$ cat src/rtl/stepper_ctrl_multi.sv
// Multi-channel stepper pulse generator: per-channel step counter, direction latch and done strobe.
// Optional per-channel abort input is enabled by defining STEPPER_CTRL_ABORT_EN.
module stepper_ctrl_multi #(
  parameter int NUM_CH  = 2,
  parameter int COUNT_W = 16
) (
  input  logic                      clk,
  input  logic                      reset_n,
  input  logic                      clk_en,
  input  logic [NUM_CH-1:0]         trigger,
  input  logic [NUM_CH*COUNT_W-1:0] num_steps,
  input  logic [NUM_CH-1:0]         dir_in,
`ifdef STEPPER_CTRL_ABORT_EN
  input  logic [NUM_CH-1:0]         abort,
`endif
  output logic [NUM_CH-1:0]         step_out,
  output logic [NUM_CH-1:0]         dir_out,
  output logic [NUM_CH-1:0]         working,
  output logic [NUM_CH-1:0]         done,
  output logic                      all_idle
);

  typedef enum logic [1:0] {
    STANDBY    = 2'b00,
    PULSE_HIGH = 2'b01,
    PULSE_LOW  = 2'b10
  } state_t;

  logic [NUM_CH-1:0] abort_req;

`ifdef STEPPER_CTRL_ABORT_EN
  assign abort_req = abort;
`else
  assign abort_req = '0;
`endif

  for (genvar i = 0; i < NUM_CH; i++) begin : g_ch
    state_t             state_q, state_d;
    logic [COUNT_W-1:0] remaining_q, remaining_d;
    logic [COUNT_W-1:0] request;
    logic               step_q, dir_q, working_q, done_q;
    logic               dir_d, done_d;

    assign request = num_steps[i*COUNT_W +: COUNT_W];

    always_comb begin
      // NOTE: every signal gets a default before the case so no path can infer a latch.
      state_d     = state_q;
      remaining_d = remaining_q;
      dir_d       = dir_q;
      done_d      = 1'b0;

      case (state_q)
        STANDBY: begin
          if (clk_en && trigger[i]) begin
            dir_d = dir_in[i];
            if (request != '0) begin
              remaining_d = request;
              state_d     = PULSE_HIGH;
            end else begin
              done_d = 1'b1;
            end
          end
        end
        PULSE_HIGH: begin
          if (clk_en) begin
            if (abort_req[i]) begin
              remaining_d = '0;
              state_d     = STANDBY;
              done_d      = 1'b1;
            end else begin
              state_d = PULSE_LOW;
            end
          end
        end
        PULSE_LOW: begin
          if (clk_en) begin
            if (abort_req[i]) begin
              remaining_d = '0;
              state_d     = STANDBY;
              done_d      = 1'b1;
            end else if (remaining_q <= COUNT_W'(1)) begin
              // A zero count here can only come from corruption; finish rather than wrap.
              remaining_d = '0;
              state_d     = STANDBY;
              done_d      = 1'b1;
            end else begin
              remaining_d = remaining_q - COUNT_W'(1);
              state_d     = PULSE_HIGH;
            end
          end
        end
        default: begin
          remaining_d = '0;
          state_d     = STANDBY;
        end
      endcase
    end

    // Outputs are loaded from next-state values so they change on the transition edge.
    always_ff @(posedge clk or negedge reset_n) begin
      if (!reset_n) begin
        state_q     <= STANDBY;
        remaining_q <= '0;
        step_q      <= 1'b0;
        dir_q       <= 1'b0;
        working_q   <= 1'b0;
        done_q      <= 1'b0;
      end else begin
        // NOTE: non-blocking assignments so all flops update from pre-edge values.
        state_q     <= state_d;
        remaining_q <= remaining_d;
        step_q      <= (state_d == PULSE_HIGH);
        dir_q       <= dir_d;
        working_q   <= (state_d == PULSE_HIGH) || (state_d == PULSE_LOW);
        done_q      <= done_d;
      end
    end

    assign step_out[i] = step_q;
    assign dir_out[i]  = dir_q;
    assign working[i]  = working_q;
    assign done[i]     = done_q;
  end

  assign all_idle = ~|working;

endmodule

$ cat config.mk
export PLATFORM = ihp-sg13g2
export DESIGN_NAME = stepper_ctrl_multi
export DESIGN_NICKNAME = d
export VERILOG_FILES = /design/src/rtl/stepper_ctrl_multi.sv
export SDC_FILE = /design/constraint.sdc
export NUM_CORES = 1
export LEC_CHECK = 0
export BUFFER_PORTS_ARGS = -buffer_cell sg13g2_buf_2
export CAP_MARGIN = 0
export CORE_UTILIZATION = 31
export DETAILED_ROUTE_END_ITERATION = 6
export PLACE_DENSITY = 0.56
export REMOVE_ABC_BUFFERS = 1
export SLEW_MARGIN = 15
export SYNTH_ARGS = -nofsm -noshare
export SYNTH_HDL_FRONTEND = slang
export SYNTH_SLANG_ARGS = --single-unit
export TNS_END_PERCENT = 100
$ cat constraint.sdc
create_clock -name clk -period 1.5 [get_ports clk]
set_input_delay 0.225 -clock clk [delete_from_list [all_inputs] [get_ports clk]]
set_output_delay 0.225 -clock clk [all_outputs]
set_load 0.1 [all_outputs]
* Yosys cells after proc, flatten, opt, wreduce, memory -nomap -nowiden
Index checks and enable logic that the tools add are counted.
** Cells by class
- Add/sub/neg operators :: 2
- Order comparisons :: 2
- Equality and inequality tests :: 14
- Muxes and demuxes :: 32
- Bitwise gates (word level) :: 2
- Reductions and logical operators :: 14
** Operators with widths (count)
- 16-bit 2-to-1 mux :: 8
- 16-bit case mux with 3 select lines :: 2
- 16-bit by 1-bit less-or-equal comparator with 1-bit output (second input constant) :: 2
- 16-bit nonzero test :: 2
- 16-bit by 1-bit subtractor with 16-bit output (second input constant) :: 2
- 2-bit 2-to-1 mux :: 8
- 2-bit != test (second input constant) :: 6
- 2-bit case mux with 3 select lines :: 2
- 1-bit 2-to-1 mux :: 10
- 2-bit by 1-bit == test with 1-bit output (second input constant) :: 4
- 2-bit == test (second input constant) :: 4
- 4-bit AND reduction :: 2
- 2-bit logical NOT :: 2
- 1-bit case mux with 2 select lines :: 2
- 2-bit AND reduction :: 2
- 1-bit logical AND :: 2
- 1-bit logical OR :: 2
- 1-bit inverter :: 2
- 2-bit OR reduction :: 1
- 1-bit logical NOT :: 1
** Word-level totals
- Register bits after elaboration :: 44
- Logic and storage cells :: 78

* Logic depth before layout (Yosys ltp)
Gate-level depths: netlist of run 1.
- Depth after elaboration :: 6
- Gate-level depth with buffers :: 7
- Depth with buffers taken out :: 5

* Worst setup path before layout of run 1
No wires, ideal clock.
- Path kind :: input-to-reg
- Start :: in num_steps[8]
- End :: reg g_ch[0].remaining_q[14]
- Library setup time :: 0.130 ns
- Data arrival time :: 1.061 ns
- Data required time :: 1.370 ns
- Setup slack :: 0.310 ns
- Stages on the path :: 6
- Buffers on the path :: 1
- Cells stage by stage :: nor4_1 nand4_1 a22oi_1 buf_4 nand3b_1 nand3_1
** Between the ends
- Word-level cells in the longest chain between the ends :: 3
** RTL lines
- from (decl) :: line 11 : input logic [NUM_CH*COUNT_W-1:0] num_steps,
- 16-bit nonzero test :: line 57 : if (request != '0) begin
- 2-bit != test (no line)
- 4-bit AND reduction (no line)
- to (signal assigned) :: line 112 : remaining_q <= remaining_d;
- to (decl) :: line 39 : logic [COUNT_W-1:0] remaining_q, remaining_d;
No other way between the ends.
A chain may end at the register's enable or synchronous reset.

* Worst setup path after layout of run 1
- Start :: in num_steps[1]
- End :: reg g_ch[0].remaining_q[10]
The elaborated chain is that of the path after synthesis.

==> results of run 1 <==
worst max-delay path: cells and delay by family:
kind,cells,cell delay [ns]
compound gates,3,0.32
buf+inv,3,0.35
simple gates,2,0.55
area by class of cell:
cell class	count	area, um2	share of cell area [%]
multi-input cells	244	2400	43.6
flip-flops and latches	42	2060	37.5
repair buffers	93	827	15.1
clock buffers	9	131	2.38
inverters	9	49.0	0.892
clock inverters	6	32.7	0.594
through the flow:
stage / worst slack (ns) / area (um2) / util [%] / std cells / total power [uW]
final: 0.160 / 5490 / 36.8 / 403 / 4840
after global routing: 0.0628 / 5490 / 36.8 / 403 / 5120
after CTS: 0.160 / 5490 / 36.8 / 403 / 4840
after detailed placement: -0.0872 / 5330 / 35.7 / 388 / 4340
after global placement: 0.00139 / 5330 / 35.7 / 388 / 4330
after floorplan: -0.254 / 4500 / - / 295 / 3660
cell usage after synthesis, drive strengths merged:
library cell,count,share of area (%)
a21o,5,1.3
a21oi,13,2.5
a221oi,3,0.91
a22oi,27,6.1
and2,2,0.38
and3,1,0.27
and4,3,0.91
buf,30,5.6
dfrbpq,42,43
inv,9,1.0
mux2,4,1.5
nand2,10,1.5
nand2b,4,0.76
nand3,5,0.95
nand3b,2,0.53
nand4,3,0.69
nor2,21,3.3
nor2b,4,0.76
nor3,40,7.6
nor4,24,5.5
o21ai,60,11
or2,5,0.95
or3,2,0.53
or4,6,1.8
metal layers:
layer | global-route usage (%) | routed length, um
Metal2 | 13.9 | 5420
Metal4 | 0.0533 | 307
Metal5 | 0 | 0
Metal3 | 9.90 | 5170
kinds of logic (layout without fill, tap and decap cells):
logic type / Yosys count / in the layout / synth area share (%)
buf+inv: 39 / 117 / 6.58
compound gates: 108 / 108 / 22.3
flops: 42 / 42 / 43.2
simple gates: 132 / 132 / 26.5
mux: 4 / 4 / 1.52
worst min-delay path by stage:
| stage | start | to | slack [ns] | cells past startpoint |
|---|---|---|---|---|
| 2_1_floorplan | g_ch[1].remaining_q[15] | g_ch[1].remaining_q[15] | 0.27 | 2 |
| 5_1_grt | dir_in[1] | g_ch[1].dir_q | 0.16 | 2 |
| 3_3_place_gp | g_ch[1].remaining_q[15] | g_ch[1].remaining_q[15] | 0.29 | 2 |
| 4_1_cts | dir_in[1] | g_ch[1].dir_q | 0.17 | 2 |
| 6_report | dir_in[1] | g_ch[1].dir_q | 0.19 | 2 |
| 3_5_place_dp | g_ch[1].remaining_q[7] | g_ch[1].remaining_q[7] | 0.30 | 2 |
state kept, by name (all words and copies together), names as in the netlist:
signal            cells
g_ch.working_q        2
g_ch.remaining_q     32
g_ch.done_q           2
g_ch.state_q          2
g_ch.step_q           2
g_ch.dir_q            2
power groups by stage:
stage / Clock [uW] / Combinational (uW) / Sequential, uW
final: 496 / 1880 / 2460
after global routing: 554 / 2060 / 2510
after CTS: 512 / 1860 / 2460
after detailed placement: 0 / 1860 / 2480
after global placement: 0 / 1840 / 2480
after floorplan: 0 / 1030 / 2630
layout by cell type (no fill, tap or decap):
master,netlist,routed
or4_1,6,6
a221oi_1,3,3
mux2_1,4,4
dfrbpq_1,42,42
nor2_2,1,1
a21o_1,5,5
a21oi_1,13,13
nand4_1,3,3
buf_8,1,3
and4_1,3,3
and3_1,1,1
a22oi_1,27,27
nor2_1,20,20
or2_1,5,5
buf_2,9,57
or3_1,2,2
nor3_1,40,40
nand2b_1,4,4
nand2_1,10,10
nor2b_1,4,4
nand3b_1,2,2
inv_1,9,15
and2_1,2,2
o21ai_1,60,60
nand3_1,5,5
nor4_1,24,24
buf_4,2,9
buf_1,18,33
==> summary.txt, run 1 <==
Synthesis
  – Synth Register Bits: 42
  – Synth cell types: 28
  – Synthesis warning total: 1
  – Seq/Total Area, Yosys: a little over two fifths
  – Netlist Area Pre-Place: approximately 4800 um2
  – Number of cells produced by synthesis: 325
  – Syn_area_per_cell: around 15 um2

Status
  – Status: complete, no violations

Setup path
  – R2R depth: 6
  – Worst path arrival time: between 1 and 1.5 ns
  – R2R Setup Slk: approximately 0.2 ns
  – CP Data Required Time: 1.60 ns
  – Setup CP Type: primary input to flip-flop
  – Setup crit start: num_steps[1]
  – Startpoint types: primary input
  – Slowest cell delay on critical path: about 0.3 ns
  – Worst Setup EP: g_ch[0].remaining_q[10]
  – Worst path slowest cell: nor4_1
  – R2r endpoint: g_ch[1].remaining_q[5]
  – Crit Path Max Fanout: 8
  – CP cell instances: buf_2, nor4_1, nand4_1, a22oi_1, buf_2, buf_8, o21ai_1, o21ai_1
  – Origin of the critical flop-to-flop path: g_ch[1].remaining_q[5]
  – Critical path capture point type: flip-flop

Pwr
  – Int Pwr: 3070 uW
  – Logic gate share of total power: slightly below 40%
  – Sequential share of power: about half
  – Switching share of total power: around 36%
  – Clk pwr share: 10.2%
  – Peak VDD IR: 0.00716 V
  – Pleak: just over 0.6 uW
  – Switching pwr: approximately 1800 uW
  – Cell Pwr Density: between 800 and 900 nW/um2

Timing
  – Max-slew violation count: 0
  – Fin crit share: between 80% and 90%
  – Max-fanout violation count: 0
  – Period minus WS final: ~1.3 ns
  – Final Skew: about 0.0039 ns
  – Slew at the pin with the worst max-slew slack: ~0.32 ns
  – Slew HR: 87.1%
  – RSZ-0062 raised after global routing: no
  – WHS: 0.188 ns
  – Endpoints failing hold: 0
  – Setup TNS: 0 ns
  – Max Freq: around 750 MHz
  – Setup-failing EPs final: 0

Route
  – Drt pass-1 iters: 4
  – Post-route ant nets: 0
  – Wire per inst: around 27 um
  – Iteration-0 DRC Markers: approximately 260
  – WL final: around 11000 um
  – DR vias: about 2700
  – Vias per cell: about 6.8
  – DRC errors left: 0

Floorplan
  – Initial Util: approximately a third
  – Die Footprint: 25300 um2
  – Die height: ~160 um
  – Die X: approximately 160 um
  – Site Rows: 32
  – Tap Count: 0
  – Top Ports: 48
  – Core area: ~15000 um2

Final layout
  – Area grow syn2layout: 15.2%
  – ANT cells: 0
  – Fraction of layout cells with a size suffix above 1: about 17%
  – Fill cell count: 999
  – Post-layout nets: 438

Clocking
  – TritonCTS Buffers: 9
  – TritonCTS clock tree: done
  – Hold_buf cts: 0
  – CTS clock-pin slew for the worst setup and hold paths: 0.05 ns
  – Post-CTS setup buffers: 0
  – Clock Sink Count: 42
  – Post_cts resized: 0
  – H-tree Lvls: 3
  – Clk Latency, worst-skew pair: roughly 0.23 ns
  – Max Root-Sink Buffers: 2
  – CTS Root Cell: buf_4

Global routing
  – Total track usage: slightly below 6%
  – Initial antenna violation count: 0
  – Number of global-route vias before repair: roughly 2800
  – Global-route wire length before repair: between 15000 and 20000 um
  – Largest net degree at the start of global routing: 9
  – GRT overflow: 0

Placed design
  – Gpl congestion: approximately 0.5
  – # port buffers: 47
  – HPWL after DPL: a little under 9000 um

Job
  – Max-cap viol count: 0

Worst hold path
  – Hold Crit Class: primary input to flip-flop
No activity file was read; power rests on OpenSTA's default activity.
==> inputs of run 2 (changes only) <==
==> constraint.sdc (replaced) <==
create_clock -name clk -period 1.7 [get_ports clk]
set_input_delay 0.255 -clock clk [delete_from_list [all_inputs] [get_ports clk]]
set_output_delay 0.255 -clock clk [all_outputs]
set_load 0.1 [all_outputs]
==> summary.txt, run 2 (synthesis gave the netlist of run 1 again) <==
Final layout
  – Most common library cell in the layout ignoring fill and taps: o21ai_1
  – Area grow syn2layout: 12.9%
  – Final Cell Area: 5380 um2 (-2.0%)
  – ANT cells: 0 (unchanged)
  – Largest register FFs: 32 (unchanged)
  – Highest-count cells in the layout ignoring fill and taps: o21ai_1 (60), buf_2 (51), dfrbpq_1 (42)
  – Fraction of layout cells with a size suffix above 1: 15.4% (-2.0 points)
  – Reg with most FFs: g_ch.remaining_q
  – Post-layout nets: 431 (-1.6%)

Clocking
  – Post-CTS setup buffers: 0 (unchanged)
  – Hold_buf cts: 0 (unchanged)
  – H-tree Lvls: 3 (unchanged)
  – TritonCTS clock tree: done
  – CTS clock-pin slew for the worst setup and hold paths: 0.04 ns (about the same)
  – TritonCTS Buffers: 9 (unchanged)
  – Clock Sink Count: 42 (unchanged)
  – CTS Root Cell: buf_4
  – Post_cts resized: 0 (unchanged)
  – Max Root-Sink Buffers: 2 (unchanged)
  – Clk Latency, worst-skew pair: 0.23 ns (about the same)

Job
  – Max-cap viol count: 0 (unchanged)

Setup path
  – Worst path arrival time: 1.54 ns (+0.10 ns)
  – Crit Path Max Fanout: 8 (unchanged)
  – Setup CP Type: flip-flop to flip-flop
  – CP Data Required Time: 1.81 ns (+0.21 ns)
  – Startpoint types: flip-flop
  – Critical path capture point type: flip-flop

Route
  – Drt pass-1 iters: 4 (unchanged)
  – DRC errors left: 0 (unchanged)
  – Iteration-0 DRC Markers: 153 (-42%)
  – WL final: 10700 um (-2.0%)
  – DR vias: 2740 (+0.22%)
  – Post-route ant nets: 0 (unchanged)
  – Vias per cell: 6.92 (+2.0%)
  – Wire per inst: 27.0 um (-0.27%)

Timing
  – Max-slew violation count: 0 (unchanged)
  – Max-fanout violation count: 0 (unchanged)
  – RSZ-0062 raised after global routing: no
  – Period minus WS final: 1.43 ns
  – Setup-failing EPs final: 0 (unchanged)
  – Final Skew: 0.00740 ns (+0.00355 ns)
  – Max Freq: roughly 700 MHz
  – Setup TNS: 0 ns (unchanged)
  – Endpoints failing hold: 0 (unchanged)
  – Slew HR: 82.8% (-4.3 points)
  – WHS: 0.213 ns (+0.0250 ns)
  – Fin crit share: a little over four fifths
  – Slew at the pin with the worst max-slew slack: 0.431 ns (+0.107 ns)

Floorplan
  – Top Ports: 48 (unchanged)
  – Die X: 159 um (unchanged)
  – Core area: 14900 um2 (unchanged)
  – Site Rows: 32 (unchanged)
  – Tap Count: 0 (unchanged)
  – Die height: 159 um (unchanged)
  – Die Footprint: 25300 um2 (unchanged)
  – Initial Util: 32.0% (unchanged)

Global routing
  – GRT overflow: 0 (unchanged)
  – Largest net degree at the start of global routing: 9 (unchanged)
  – Global-route wire length before repair: 17000 um (-2.0%)
  – Total track usage: 5.74% (-0.12 points)
  – Number of global-route vias before repair: 2730 (-3.0%)
  – Initial antenna violation count: 0 (unchanged)

Status
  – Status: complete, no violations

Placed design
  – Placed Area: 5220 um2 (-2.1%)
  – Gpl congestion: 0.482 (-0.72%)
  – # port buffers: 47 (unchanged)
  – HPWL after DPL: 8430 um (-2.6%)

Worst hold path
  – Hold Crit Class: primary input to flip-flop

Pwr
  – Pleak: 0.608 uW (+0.31%)
  – Peak VDD IR: 0.00862 V (+20%)
  – Cell Pwr Density: 781 nW/um2 (-11%)
  – Total power: 4210 uW (-13%)
-- run 2: area by class of cell --
class	instances	area, um2
timing repair buffer	86	717
fill	1024	9540
sequential	42	2060
clock inverter	6	32.7
multi-input combinational	244	2400
clock buffer	9	131
inverter	9	49.0
-- run 2: worst paths after layout --
kind,cells after the start,start,to,slack [ns]
max,6,g_ch[0].remaining_q[11],g_ch[0].remaining_q[11],0.27
min,2,dir_in[0],g_ch[0].dir_q,0.21
max reg2reg,6,g_ch[0].remaining_q[11],g_ch[0].remaining_q[11],0.27
min reg2reg,2,g_ch[1].remaining_q[15],g_ch[1].remaining_q[15],0.31
max in group asynchronous,3,reset_n,g_ch[0].dir_q,0.95
min in group asynchronous,1,reset_n,g_ch[1].state_q[1],0.25
-- run 2: power by group --
group	total (uW)	internal, uW	switching (uW)
clock	456	206	250
combinational	1590	542	1050
sequential	2160	1900	258
total	4210	2650	1550
-- run 2: critical path: stages (launching register included) --
cell and delay, ns:
dfrbpq_1 0.21, nor4_1 0.27, and4_1 0.31, nor2_1 0.15, buf_1 0.18, a22oi_1 0.12
o21ai_1 0.07
-- run 2: per-stage QoR --
| step | instances | setup slack (ns) | util [%] |
|---|---|---|---|
| floorplan | 295 | -0.0660 | - |
| global placement | 381 | 0.0765 | 35.0 |
| detailed placement | 381 | 0.0987 | 35.0 |
| CTS | 396 | 0.298 | 36.1 |
| global route | 396 | 0.124 | 36.1 |
| finish | 396 | 0.271 | 36.1 |
-- run 2: layer usage --
metal,global-route usage (%),up-vias,wire (um),share of wire (%)
Metal1,-,1392,-,-
Metal2,13.8,1283,5250,49
Metal3,9.59,65,5180,48
Metal4,0.0711,0,246,2.3
Metal5,0,-,0,0
